## config.mk

```make
export PLATFORM = ihp-sg13g2
export DESIGN_NAME = alu_operand_stage
export DESIGN_NICKNAME = d
export VERILOG_FILES = /design/src/rtl/alu_operand_stage.sv
export SDC_FILE = /design/constraint.sdc
export NUM_CORES = 1
export LEC_CHECK = 0
export BUFFER_PORTS_ARGS = -buffer_cell sg13g2_buf_1
export CORE_ASPECT_RATIO = 1.25
export CORE_MARGIN = 22
export CORE_UTILIZATION = 50
export CTS_CLUSTER_DIAMETER = 200
export DETAILED_ROUTE_END_ITERATION = 8
export PLACE_DENSITY = 0.75
export SYNTH_ARGS = -nofsm -noshare
export SYNTH_HDL_FRONTEND = slang
export SYNTH_SLANG_ARGS = --single-unit
```

## constraint.sdc

```tcl
create_clock -name clk -period 3.5 [get_ports clk]
set_input_delay 0.525 -clock clk [delete_from_list [all_inputs] [get_ports clk]]
set_output_delay 0.525 -clock clk [all_outputs]
set_load 0.05 [all_outputs]
```

## src/rtl/alu_operand_stage.sv

```systemverilog
`default_nettype none
// ============================================================================
// alu_operand_stage : resolves ALU operands (r0, EX/WB forwarding, immediate)
//                     into a main output register backed by one skid entry.
// Revision 1.0
// ============================================================================
module alu_operand_stage #(
  parameter int DATA_WIDTH    = 32,
  parameter int REG_IDX_WIDTH = 4
) (
  input  logic                     clk,
  input  logic                     rst,

  input  logic                     in_valid,
  output logic                     in_ready,
  input  logic [3:0]               in_oper,
  input  logic [REG_IDX_WIDTH-1:0] in_ra,
  input  logic [REG_IDX_WIDTH-1:0] in_rb,
  input  logic [REG_IDX_WIDTH-1:0] in_rd,
  input  logic [DATA_WIDTH-1:0]    in_ra_data,
  input  logic [DATA_WIDTH-1:0]    in_rb_data,
  input  logic [15:0]              in_imm,
  input  logic                     in_use_imm,
  input  logic                     in_imm_signed,

  input  logic                     fwd_ex_valid,
  input  logic [REG_IDX_WIDTH-1:0] fwd_ex_rd,
  input  logic [DATA_WIDTH-1:0]    fwd_ex_data,
  input  logic                     fwd_wb_valid,
  input  logic [REG_IDX_WIDTH-1:0] fwd_wb_rd,
  input  logic [DATA_WIDTH-1:0]    fwd_wb_data,

  input  logic                     flush,

  output logic                     out_valid,
  input  logic                     out_ready,
  output logic [3:0]               out_oper,
  output logic [DATA_WIDTH-1:0]    out_a,
  output logic [DATA_WIDTH-1:0]    out_b,
  output logic [REG_IDX_WIDTH-1:0] out_rd
);

  typedef enum logic [1:0] {
    ST_EMPTY = 2'd0,
    ST_ONE   = 2'd1,
    ST_FULL  = 2'd2
  } state_t;

  typedef struct packed {
    logic [3:0]               oper;
    logic [DATA_WIDTH-1:0]    a;
    logic [DATA_WIDTH-1:0]    b;
    logic [REG_IDX_WIDTH-1:0] rd;
  } entry_t;

  state_t                  state_q, state_d;
  entry_t                  main_q, main_d;
  entry_t                  skid_q, skid_d;
  logic                    in_ready_q, in_ready_d;
  logic                    out_valid_q, out_valid_d;

  logic                    acc, con;
  logic                    ex_hit_a, wb_hit_a, ex_hit_b, wb_hit_b;
  logic [DATA_WIDTH-1:0]   res_a, res_b, imm_ext;
  entry_t                  new_entry;

  assign acc = in_valid && in_ready_q;
  assign con = out_valid_q && out_ready;

  // A forward entry targeting r0 can never hit because r0 short-circuits first.
  assign ex_hit_a = fwd_ex_valid && (fwd_ex_rd == in_ra);
  assign wb_hit_a = fwd_wb_valid && (fwd_wb_rd == in_ra);
  assign ex_hit_b = fwd_ex_valid && (fwd_ex_rd == in_rb);
  assign wb_hit_b = fwd_wb_valid && (fwd_wb_rd == in_rb);

  assign imm_ext = in_imm_signed ? {{(DATA_WIDTH-16){in_imm[15]}}, in_imm}
                                 : {{(DATA_WIDTH-16){1'b0}}, in_imm};

  always_comb begin
    res_a = in_ra_data;
    if (in_ra == '0) begin
      res_a = '0;
    end else if (ex_hit_a) begin
      res_a = fwd_ex_data;
    end else if (wb_hit_a) begin
      res_a = fwd_wb_data;
    end
  end

  always_comb begin
    res_b = in_rb_data;
    if (in_use_imm) begin
      res_b = imm_ext;
    end else if (in_rb == '0) begin
      res_b = '0;
    end else if (ex_hit_b) begin
      res_b = fwd_ex_data;
    end else if (wb_hit_b) begin
      res_b = fwd_wb_data;
    end
  end

  always_comb begin
    new_entry      = '0;
    new_entry.oper = in_oper;
    new_entry.a    = res_a;
    new_entry.b    = res_b;
    new_entry.rd   = in_rd;
  end

  // Empty entries are held at zero so the outputs read 0 whenever invalid.
  always_comb begin
    state_d = state_q;
    main_d  = main_q;
    skid_d  = skid_q;
    if (flush) begin
      state_d = ST_EMPTY;
      main_d  = '0;
      skid_d  = '0;
    end else begin
      case (state_q)
        ST_EMPTY: begin
          if (acc) begin
            main_d  = new_entry;
            state_d = ST_ONE;
          end
        end
        ST_ONE: begin
          if (acc && con) begin
            main_d = new_entry;
          end else if (acc) begin
            skid_d  = new_entry;
            state_d = ST_FULL;
          end else if (con) begin
            main_d  = '0;
            state_d = ST_EMPTY;
          end
        end
        ST_FULL: begin
          if (con) begin
            main_d  = skid_q;
            skid_d  = '0;
            state_d = ST_ONE;
          end
        end
        default: begin
          state_d = ST_EMPTY;
          main_d  = '0;
          skid_d  = '0;
        end
      endcase
    end
    in_ready_d  = (state_d != ST_FULL);
    out_valid_d = (state_d != ST_EMPTY);
  end

  always_ff @(posedge clk or posedge rst) begin
    if (rst) begin
      state_q     <= ST_EMPTY;
      main_q      <= '0;
      skid_q      <= '0;
      in_ready_q  <= 1'b1;
      out_valid_q <= 1'b0;
    end else begin
      state_q     <= state_d;
      main_q      <= main_d;
      skid_q      <= skid_d;
      in_ready_q  <= in_ready_d;
      out_valid_q <= out_valid_d;
    end
  end

  assign in_ready  = in_ready_q;
  assign out_valid = out_valid_q;
  assign out_oper  = main_q.oper;
  assign out_a     = main_q.a;
  assign out_b     = main_q.b;
  assign out_rd    = main_q.rd;

endmodule
`default_nettype wire

```

==> impl_metrics.json, run 1 <==
{
  "yosysTopAreaCellShare_pct": 43.7,
  "taps": 0,
  "final_common_cell": "buf_1",
  "cts_buffers": 49,
  "routed_wl_um": 48300,
  "hold_depth": 2,
  "fanout_violations": 1,
  "portBuffers": 250,
  "tritoncts": "built",
  "cp_top_family": "buffers and inverters",
  "ys_seq_area_share_pct": 43.7,
  "cp-endpoint": "out_a[10]$_DFFE_PP0P_",
  "cts.htree.levels": 5,
  "r2r_start": "state_q[1]$_DFF_PP0_",
  "io_pins": 251,
  "dr_wl_metal4_um": 3990,
  "post-cts-setup-buffer-count": 0,
  "design_area_sq_um": 20000,
  "crit_slowest_cell": "nor3_2",
  "critPathLaunch": "state_q[1]$_DFF_PP0_",
  "rsz0062_at_grt": "no",
  "crit_arrival_ns": 2.15,
  "wire_per_inst_um": 33.5,
  "antenna_found_initial": 0,
  "drive_gt1_share_pct": 4.37,
  "path_clk_slew_ns": 0.03,
  "layout_common_cells": "buf_1 (409), o21ai_1 (286), dfrbpq_1 (148), a21oi_1 (102), nand2_1 (88)",
  "grt_pass1_vias": 9772,
  "p_leak_nw": 900,
  "fmax_mhz": 524,
  "min_path_type": "flip-flop to flip-flop",
  "cts_root_buf": "buf_8",
  "grt_start_max_net_pins": 17,
  "fin_skew_ns": 0.00714,
  "drt-metal2-wl_um": 23600,
  "firstDrtPassIters": 5,
  "maxCapViolCount": 0,
  "synth_flop_cell": "dfrbpq_1",
  "yosysWarnings": 1,
  "clkSinkCount": 148,
  "place_area_sq_um": 18400,
  "vdd_drop_max_uv": 5620,
  "grt_pass1_wl_um": 71000,
  "slowest_delay_ns": 0.27,
  "crit_required_ns": 3.74,
  "yosysTopAreaCell": "dfrbpq_1",
  "clock_latency_ns": 0.37,
  "path_buf_inv": 5,
  "n_antenna_cell": 0,
  "syn_inst": 1089,
  "fin_setup_tns_ns": 0,
  "cts_buffer_depth": 3,
  "avgSynthCellArea_sq_um": 15.3,
  "cpMostUsedCell": "buf_1",
  "ctsResizeCount": 0,
  "initial_core_util_pct": 50.9,
  "regToRegSetupSlack_ns": 1.59,
  "syn_nets": 1266,
  "die_y_um": 248,
  "critPathLaunchType": "flip-flop",
  "rows": 53,
  "slew_headroom_pct": 80.0,
  "period_share_pct": 54.6,
  "power_w": 0.00546,
  "r2r-end": "out_a[10]$_DFFE_PP0P_",
  "holdBufCountCts": 0,
  "nets": 1610,
  "hold_viol_final": 0,
  "synth_area_sq_um": 16600,
  "grt.total_usage_pct": 12.3,
  "gp_congestion": 0.588,
  "detailed_place_hpwl_um": 39200,
  "coreArea_sq_um": 32600,
  "grt-ovfl-total": 0,
  "synth_cell_type_count": 34,
  "power_density_nw_per_um2": 273,
  "endpoint_kind": "flip-flop",
  "dieArea_sq_um": 51300,
  "num_vias": 9961,
  "via_per_inst": 6.90,
  "drtIter0Drc": 809,
  "crit_chain": "buf_1 > buf_1 > nor2_2 > nand2_1 > nor3_2 > buf_2 > buf_1 > buf_1 > o21ai_1 > o21ai_1",
  "setup_violations": 0,
  "slew_violations": 0,
  "status": "finished with violations",
  "syn_to_final_growth_pct": 20.4,
  "metal3_wirelength_um": 20700,
  "ys_ff_latch": 148,
  "worst_pin_slew_ns": 0.501,
  "synthTopCellsByArea": "dfrbpq_1 (44%), o21ai_1 (16%), a21oi_1 (5.6%)",
  "worst-setup-path-type": "flip-flop to flip-flop",
  "r2r_cells": 10,
  "crit_fanout": 8,
  "post-route-drc-count": 0,
  "finalCriticalPeriod_ns": 1.91,
  "violations": "max-fanout violations",
  "ant_nets": 0,
  "worstSetupPathDepth": 10,
  "die_width_um": 207
}
[state kept, by name, indices dropped and copies added, names as in the netlist]
register and count:
out_rd 4, out_b 32, out_oper 4, skid_q 72
out_a 32, state_q 2, in_ready 1, out_valid 1
[stage by stage]
step	setup WS, ns	hold slack (ns)	cells	utilization [%]
after detailed placement	1.33	0.274	1382	56.5
after CTS	1.59	0.281	1443	61.3
after global placement	1.41	0.270	1382	56.5
final	1.59	0.277	1443	61.3
after floorplan	0.244	0.263	1089	-
after global routing	1.42	0.295	1443	61.3
[report_power, final]
part	internal (W)	total, W	switching (W)
clock network	0.00137	0.00199	0.000624
registers	0.00251	0.00258	0.0000678
logic	0.000256	0.000890	0.000634
total	0.00414	0.00546	0.00133
[worst reg2reg max path, stage by stage, from the launching register on]
cell and delay [ns]:
dfrbpq_1 0.17, buf_1 0.16, buf_1 0.20, nor2_2 0.13
nand2_1 0.13, nor3_2 0.27, buf_2 0.21, buf_1 0.16
buf_1 0.19, o21ai_1 0.08, o21ai_1 0.09
[how the worst min path moves through the flow]
stage	startpoint	end
finish	out_rd[3]$_DFFE_PP0P_	out_rd[3]$_DFFE_PP0P_
global route	skid_q[58]$_DFFE_PP0P_	skid_q[58]$_DFFE_PP0P_
CTS	out_rd[3]$_DFFE_PP0P_	out_rd[3]$_DFFE_PP0P_
detailed placement	out_rd[3]$_DFFE_PP0P_	out_rd[3]$_DFFE_PP0P_
global placement	out_oper[0]$_DFFE_PP0P_	out_oper[0]$_DFFE_PP0P_
floorplan	skid_q[36]$_DFFE_PP0P_	skid_q[36]$_DFFE_PP0P_
[synth_stat cells (2+ instances only)]
master	number
a21oi_1	102
a22oi_1	77
buf_8	11
nor3_2	2
o21ai_1	286
buf_4	9
or2_1	2
buf_2	43
nand2_1	88
and3_1	5
dfrbpq_1	148
buf_1	57
xor2_1	7
and2_1	40
nor2_2	2
a221oi_1	34
nand3_1	16
xnor2_1	10
nor2_1	8
nor3_1	2
inv_1	31
nor2b_2	2
nand3b_1	32
mux2_1	28
nor4_1	2
a21o_1	37
[routing by layer]
layer	global-route usage [%]	up-vias	part of all wire (%)
Metal5	0	-	0.11
Metal3	18.1	525	43
Metal1	-	4776	-
Metal2	31.0	4652	49
Metal4	1.39	8	8.2
[logic make-up after synthesis]
family / share of synthesized area, %
compound gates: 32.0
simple gates: 11.6
buf+inv: 8.21
flops: 43.7
mux: 3.06
xor+xnor: 1.49
[final cells by class]
cell class              count  area (sq um)
clock inverters            12          65.3
clock buffers              49          1500
flip-flops and latches    148          7250
fillers                  1751         12600
inverters                  31           169
multi-input cells         790          8000
repair buffers            413          3000
Note: power is estimated with default switching activity, not from simulation.
==> run 2: changes to the inputs <==
- PLACE_DENSITY: 0.75 -> 0.78
- clock period: 3.5 -> 1.54 ns (I/O delays scaled with it)
==> impl_metrics.json, run 2 (same netlist as run 1, synthesis figures left out) <==
{
  "status": "finished with violations",
  "violations": "max-fanout violations",
  "grt_pass1_vias": 10000,
  "fin_setup_tns_ns": 0,
  "portBuffers": 250,
  "metal3_wirelength_um": 21100,
  "num_vias": 10400,
  "regToRegSetupSlack_ns": 0.13,
  "io_pins": 251,
  "pwr-share-clk_pct": 36.0,
  "wire_per_inst_um": 33.5,
  "post-route-drc-count": 0,
  "p_comb_share_pct": 17.0,
  "antenna_found_initial": 0,
  "die_y_um": 248,
  "fanout_violations": 1,
  "worst_pin_slew_ns": 0.377,
  "layout_common_cells": "buf_1 (405), o21ai_1 (286), dfrbpq_1 (148), a21oi_1 (102), nand2_1 (88)",
  "utilization_pct": 63.0,
  "firstDrtPassIters": 5,
  "min_path_type": "input pin to flip-flop",
  "p_int_w": 0.00947,
  "whs_ns": 0.0397,
  "path_buf_inv": 2,
  "die_width_um": 207,
  "worstSetupPathDepth": 7,
  "post-cts-setup-buffer-count": 0,
  "worst-setup-path-type": "flip-flop to flip-flop",
  "tritoncts": "built",
  "fin_skew_ns": 0.00636,
  "r2r-end": "out_b[22]$_DFFE_PP0P_",
  "rsz0062_at_grt": "no",
  "slew_violations": 0,
  "r2r_cells": 7,
  "hold_start": "in_oper[3]",
  "drtIter0Drc": 996,
  "final_common_cell": "buf_1",
  "hold_viol_final": 0,
  "power_switching_w": 0.00302,
  "grt_start_max_net_pins": 17,
  "finalCriticalPeriod_ns": 1.41,
  "coreArea_sq_um": 32600,
  "initial_core_util_pct": 50.9,
  "fmax_mhz": 707,
  "holdBufCountCts": 0,
  "gp_congestion": 0.586,
  "crit_chain": "or2_1 > o21ai_1 > buf_1 > o21ai_1 > buf_1 > a21oi_1 > a21oi_1",
  "nets": 1653,
  "p_leak_nw": 884,
  "clkSinkCount": 148,
  "detailed_place_hpwl_um": 40100,
  "p_seq_share_pct": 47.0,
  "slew_headroom_pct": 85.0,
  "ant_nets": 0,
  "drt-metal2-wl_um": 24000,
  "dieArea_sq_um": 51300,
  "cts_buffers": 49,
  "drive_gt1_share_pct": 7.47,
  "crit_arrival_ns": 1.65,
  "path_clk_slew_ns": 0.03,
  "cp_top_family": "compound AO/OA/AOI/OAI gates",
  "grt.total_usage_pct": 12.6,
  "endpoint_kind": "flip-flop",
  "crit_required_ns": 1.78,
  "clock_latency_ns": 0.37,
  "swShare_pct": 24.2,
  "fillers": 1671,
  "ctsResizeCount": 0,
  "largest_reg_flops": 72,
  "critPathLaunchType": "flip-flop",
  "power_density_nw_per_um2": 608,
  "via_per_inst": 6.98,
  "routed_wl_um": 49700,
  "r2r_start": "state_q[0]$_DFF_PP0_",
  "syn_to_final_growth_pct": 23.6,
  "vdd_drop_max_uv": 6220,
  "cp-endpoint": "out_b[22]$_DFFE_PP0P_",
  "largest-register": "skid_q",
  "period_share_pct": 91.9,
  "rows": 53,
  "crit_slowest_cell": "o21ai_1",
  "grt_pass1_wl_um": 73300,
  "critPathLaunch": "state_q[0]$_DFF_PP0_",
  "grt-ovfl-total": 0,
  "cts.htree.levels": 5,
  "crit_fanout": 8,
  "n_antenna_cell": 0,
  "cts_buffer_depth": 3,
  "maxCapViolCount": 0,
  "cts_root_buf": "buf_8",
  "dr_wl_metal4_um": 4430,
  "slowest_delay_ns": 0.29,
  "setup_violations": 0,
  "taps": 0
}
run 2: cell types whose count changed in the layout (fill, tap and decap cells not counted):
cell   delta
buf_2    +34
buf_8     +7
buf_4     +6
inv_4     +1
buf_1     -4
inv_1     -1
run 2: through the flow:
step                setup slack [ns]  instance area, sq um  std cells  total power [W]
finish                         0.125                 20500       1486           0.0125
global route                  0.0479                 20500       1486           0.0129
CTS                            0.174                 20500       1486           0.0125
detailed placement            0.0466                 19000       1425          0.00800
global placement              0.0887                 19000       1425          0.00795
floorplan                      0.249                 16600       1089          0.00730
run 2: cell type report:
class                           instances  area, sq um  area share, %
Clock buffer                           49         1500           7.33
Timing Repair Buffer                  456         3540           17.2
Multi-Input combinational cell        790         8000           39.0
Inverter                               31          174          0.849
Clock inverter                         12         65.3          0.318
Sequential cell                       148         7250           35.3
run 2: worst min path at each step:
stage,to,slack (ns),depth (start not counted)
floorplan,skid_q[36]$_DFFE_PP0P_,0.26,2
global placement,out_rd[3]$_DFFE_PP0P_,0.27,2
detailed placement,out_oper[3]$_DFFE_PP0P_,0.27,2
CTS,skid_q[71]$_DFFE_PP0P_,0.01,3
global route,skid_q[71]$_DFFE_PP0P_,0.02,3
finish,skid_q[71]$_DFFE_PP0P_,0.04,3
run 2: routing by layer:
metal | track usage, % | vias to the layer above | part of all wire (%)
Metal5 | 0.0618 | - | 0.51
Metal3 | 18.5 | 647 | 42
Metal1 | - | 4868 | -
Metal4 | 1.44 | 30 | 8.9
Metal2 | 31.8 | 4823 | 48
run 2: worst reg2reg max path: cells and delay by family (launching register included):
family                 cells  stage delay [ns]
AOI/OAI and AO/OA          4             0.55
buffers and inverters      2             0.35
DFF                        1             0.27
and+or+nand+nor            1             0.11
run 2: power by group through the flow:
stage	Sequential, W	Clock, W	Combinational, W
detailed placement	0.00591	0	0.00209
CTS	0.00587	0.00449	0.00211
global route	0.00589	0.00468	0.00229
finish	0.00587	0.00450	0.00212
global placement	0.00590	0	0.00205
floorplan	0.00626	0	0.00104
==> run 3: changes to the inputs <==
- BUFFER_PORTS_ARGS: -buffer_cell sg13g2_buf_1 -> not set
- DONT_BUFFER_PORTS: not set -> 1
- PLACE_DENSITY: 0.78 -> 0.69
==> impl_metrics.json, run 3 (same netlist as run 1, synthesis figures left out) <==
{
  "status": "finished with violations",
  "violations": "max-fanout violations",
  "slew_violations": 0,
  "hold_start": "in_use_imm",
  "post-route-drc-count": 0,
  "finalCriticalPeriod_ns": 1.37,
  "drive_gt1_share_pct": 7.50,
  "utilization_pct": 57.7,
  "dp_cells": 1162,
  "cpMostUsedCell": "o21ai_1",
  "endpoint_kind": "flip-flop",
  "n_antenna_cell": 0,
  "grt-ovfl-total": 0,
  "crit_arrival_ns": 1.61,
  "crit_fanout": 8,
  "initial_core_util_pct": 50.9,
  "coreArea_sq_um": 32600,
  "drt-metal2-wl_um": 23600,
  "wire_per_inst_um": 39.3,
  "power_density_nw_per_um2": 650,
  "drtIter0Drc": 860,
  "vdd_drop_max_uv": 12500,
  "crit_slowest_cell": "nor3_2",
  "setup_violations": 0,
  "cts_buffer_depth": 3,
  "critPathLaunch": "out_valid$_DFF_PP0_",
  "maxCapViolCount": 0,
  "final-instance-count-excl-fill": 1240,
  "cts.htree.levels": 5,
  "hold_viol_final": 0,
  "nets": 1407,
  "ant_nets": 0,
  "worst_pin_slew_ns": 0.452,
  "fanout_violations": 1,
  "grt.total_usage_pct": 12.4,
  "num_vias": 9302,
  "final_common_cell": "o21ai_1",
  "slowest_delay_ns": 0.30,
  "clkSinkCount": 148,
  "power_w": 0.0122,
  "cts_buffers": 49,
  "antenna_found_initial": 0,
  "fin_skew_ns": 0.0149,
  "metal3_wirelength_um": 21600,
  "fmax_mhz": 729,
  "largest-register": "skid_q",
  "period_share_pct": 89.0,
  "crit_chain": "and2_1 > nor2_1 > nor3_2 > buf_1 > o21ai_1 > o21ai_1",
  "tritoncts": "built",
  "taps": 0,
  "clock_latency_ns": 0.38,
  "rsz0062_at_grt": "no",
  "routed_wl_um": 48700,
  "grt_start_max_net_pins": 35,
  "firstDrtPassIters": 5,
  "dr_wl_metal4_um": 3250,
  "worst-setup-path-type": "flip-flop to flip-flop",
  "cts_root_buf": "buf_8",
  "slew_headroom_pct": 82.0,
  "rows": 53,
  "design_area_sq_um": 18800,
  "path_clk_slew_ns": 0.03,
  "fin_setup_tns_ns": 0,
  "syn_to_final_growth_pct": 13.2,
  "detailed_place_hpwl_um": 38800,
  "die_y_um": 248,
  "place_area_sq_um": 17000,
  "layout_common_cells": "o21ai_1 (286), buf_1 (161), dfrbpq_1 (148), a21oi_1 (101), nand2_1 (88)",
  "io_pins": 251,
  "grt_pass1_vias": 9036,
  "die_width_um": 207,
  "portBuffers": 0,
  "gp_congestion": 0.614,
  "critPathLaunchType": "flip-flop",
  "p_leak_nw": 980,
  "grt_pass1_wl_um": 70500,
  "min_path_type": "input pin to flip-flop",
  "crit_required_ns": 1.78,
  "largest_reg_flops": 72,
  "r2r_start": "out_valid$_DFF_PP0_",
  "via_per_inst": 7.50,
  "dieArea_sq_um": 51300
}
-- run 3: worst paths after layout --
kind,slack [ns],endpoint,depth (start not counted)
worst max-delay path,0.17,out_a[25]$_DFFE_PP0P_,6
worst min-delay path,0.01,out_b[10]$_DFFE_PP0P_,2
min in group asynchronous,0.04,skid_q[36]$_DFFE_PP0P_,1
max in group asynchronous,0.94,skid_q[26]$_DFFE_PP0P_,3
worst max register to register,0.17,out_a[25]$_DFFE_PP0P_,6
worst min register to register,0.28,skid_q[71]$_DFFE_PP0P_,2
-- run 3: per-stage QoR --
step,setup WS [ns],hold slack [ns]
floorplan,0.249,0.263
global route,0.0495,0.00429
detailed placement,0.0170,0.276
CTS,0.0949,0.00193
global placement,0.0571,0.271
finish,0.169,0.0125
-- run 3: routing by layer --
layer / up-vias / share of wire (%) / global-route usage [%]
Metal1: 4372 / - / -
Metal2: 4460 / 48 / 30.9
Metal3: 454 / 44 / 19.0
Metal4: 16 / 6.7 / 0.821
Metal5: - / 0.54 / 0.172
-- run 3: area by class of cell --
cell class	count	area [sq um]
clock inverter	12	65.3
fill	1756	13800
timing repair buffer	210	1810
clock buffer	49	1500
multi-input combinational	790	8000
inverter	31	174
sequential	148	7250
-- run 3: worst max-delay path, delay by kind of cell (launching register included) --
family | cells | cell delay (ns)
buffers and inverters | 1 | 0.28
DFF | 1 | 0.21
and+or+nand+nor | 3 | 0.54
AOI/OAI and AO/OA | 2 | 0.20
-- run 3: power breakdown --
part | switching [W] | internal [W]
Combinational | 0.000896 | 0.000515
Clock | 0.00141 | 0.00310
Sequential | 0.000590 | 0.00572
Total | 0.00289 | 0.00934
-- run 3: repair_timing --
| item | 4_1_cts | 5_1_grt |
|---|---|---|
| hold buffers | 13 | 4 |
| setup buffers | 0 | 0 |
| endpoints found under the setup margin | 0 | 7 |
| endpoints found under the hold margin | 22 | 4 |
| gates resized for setup | 0 | 1 |
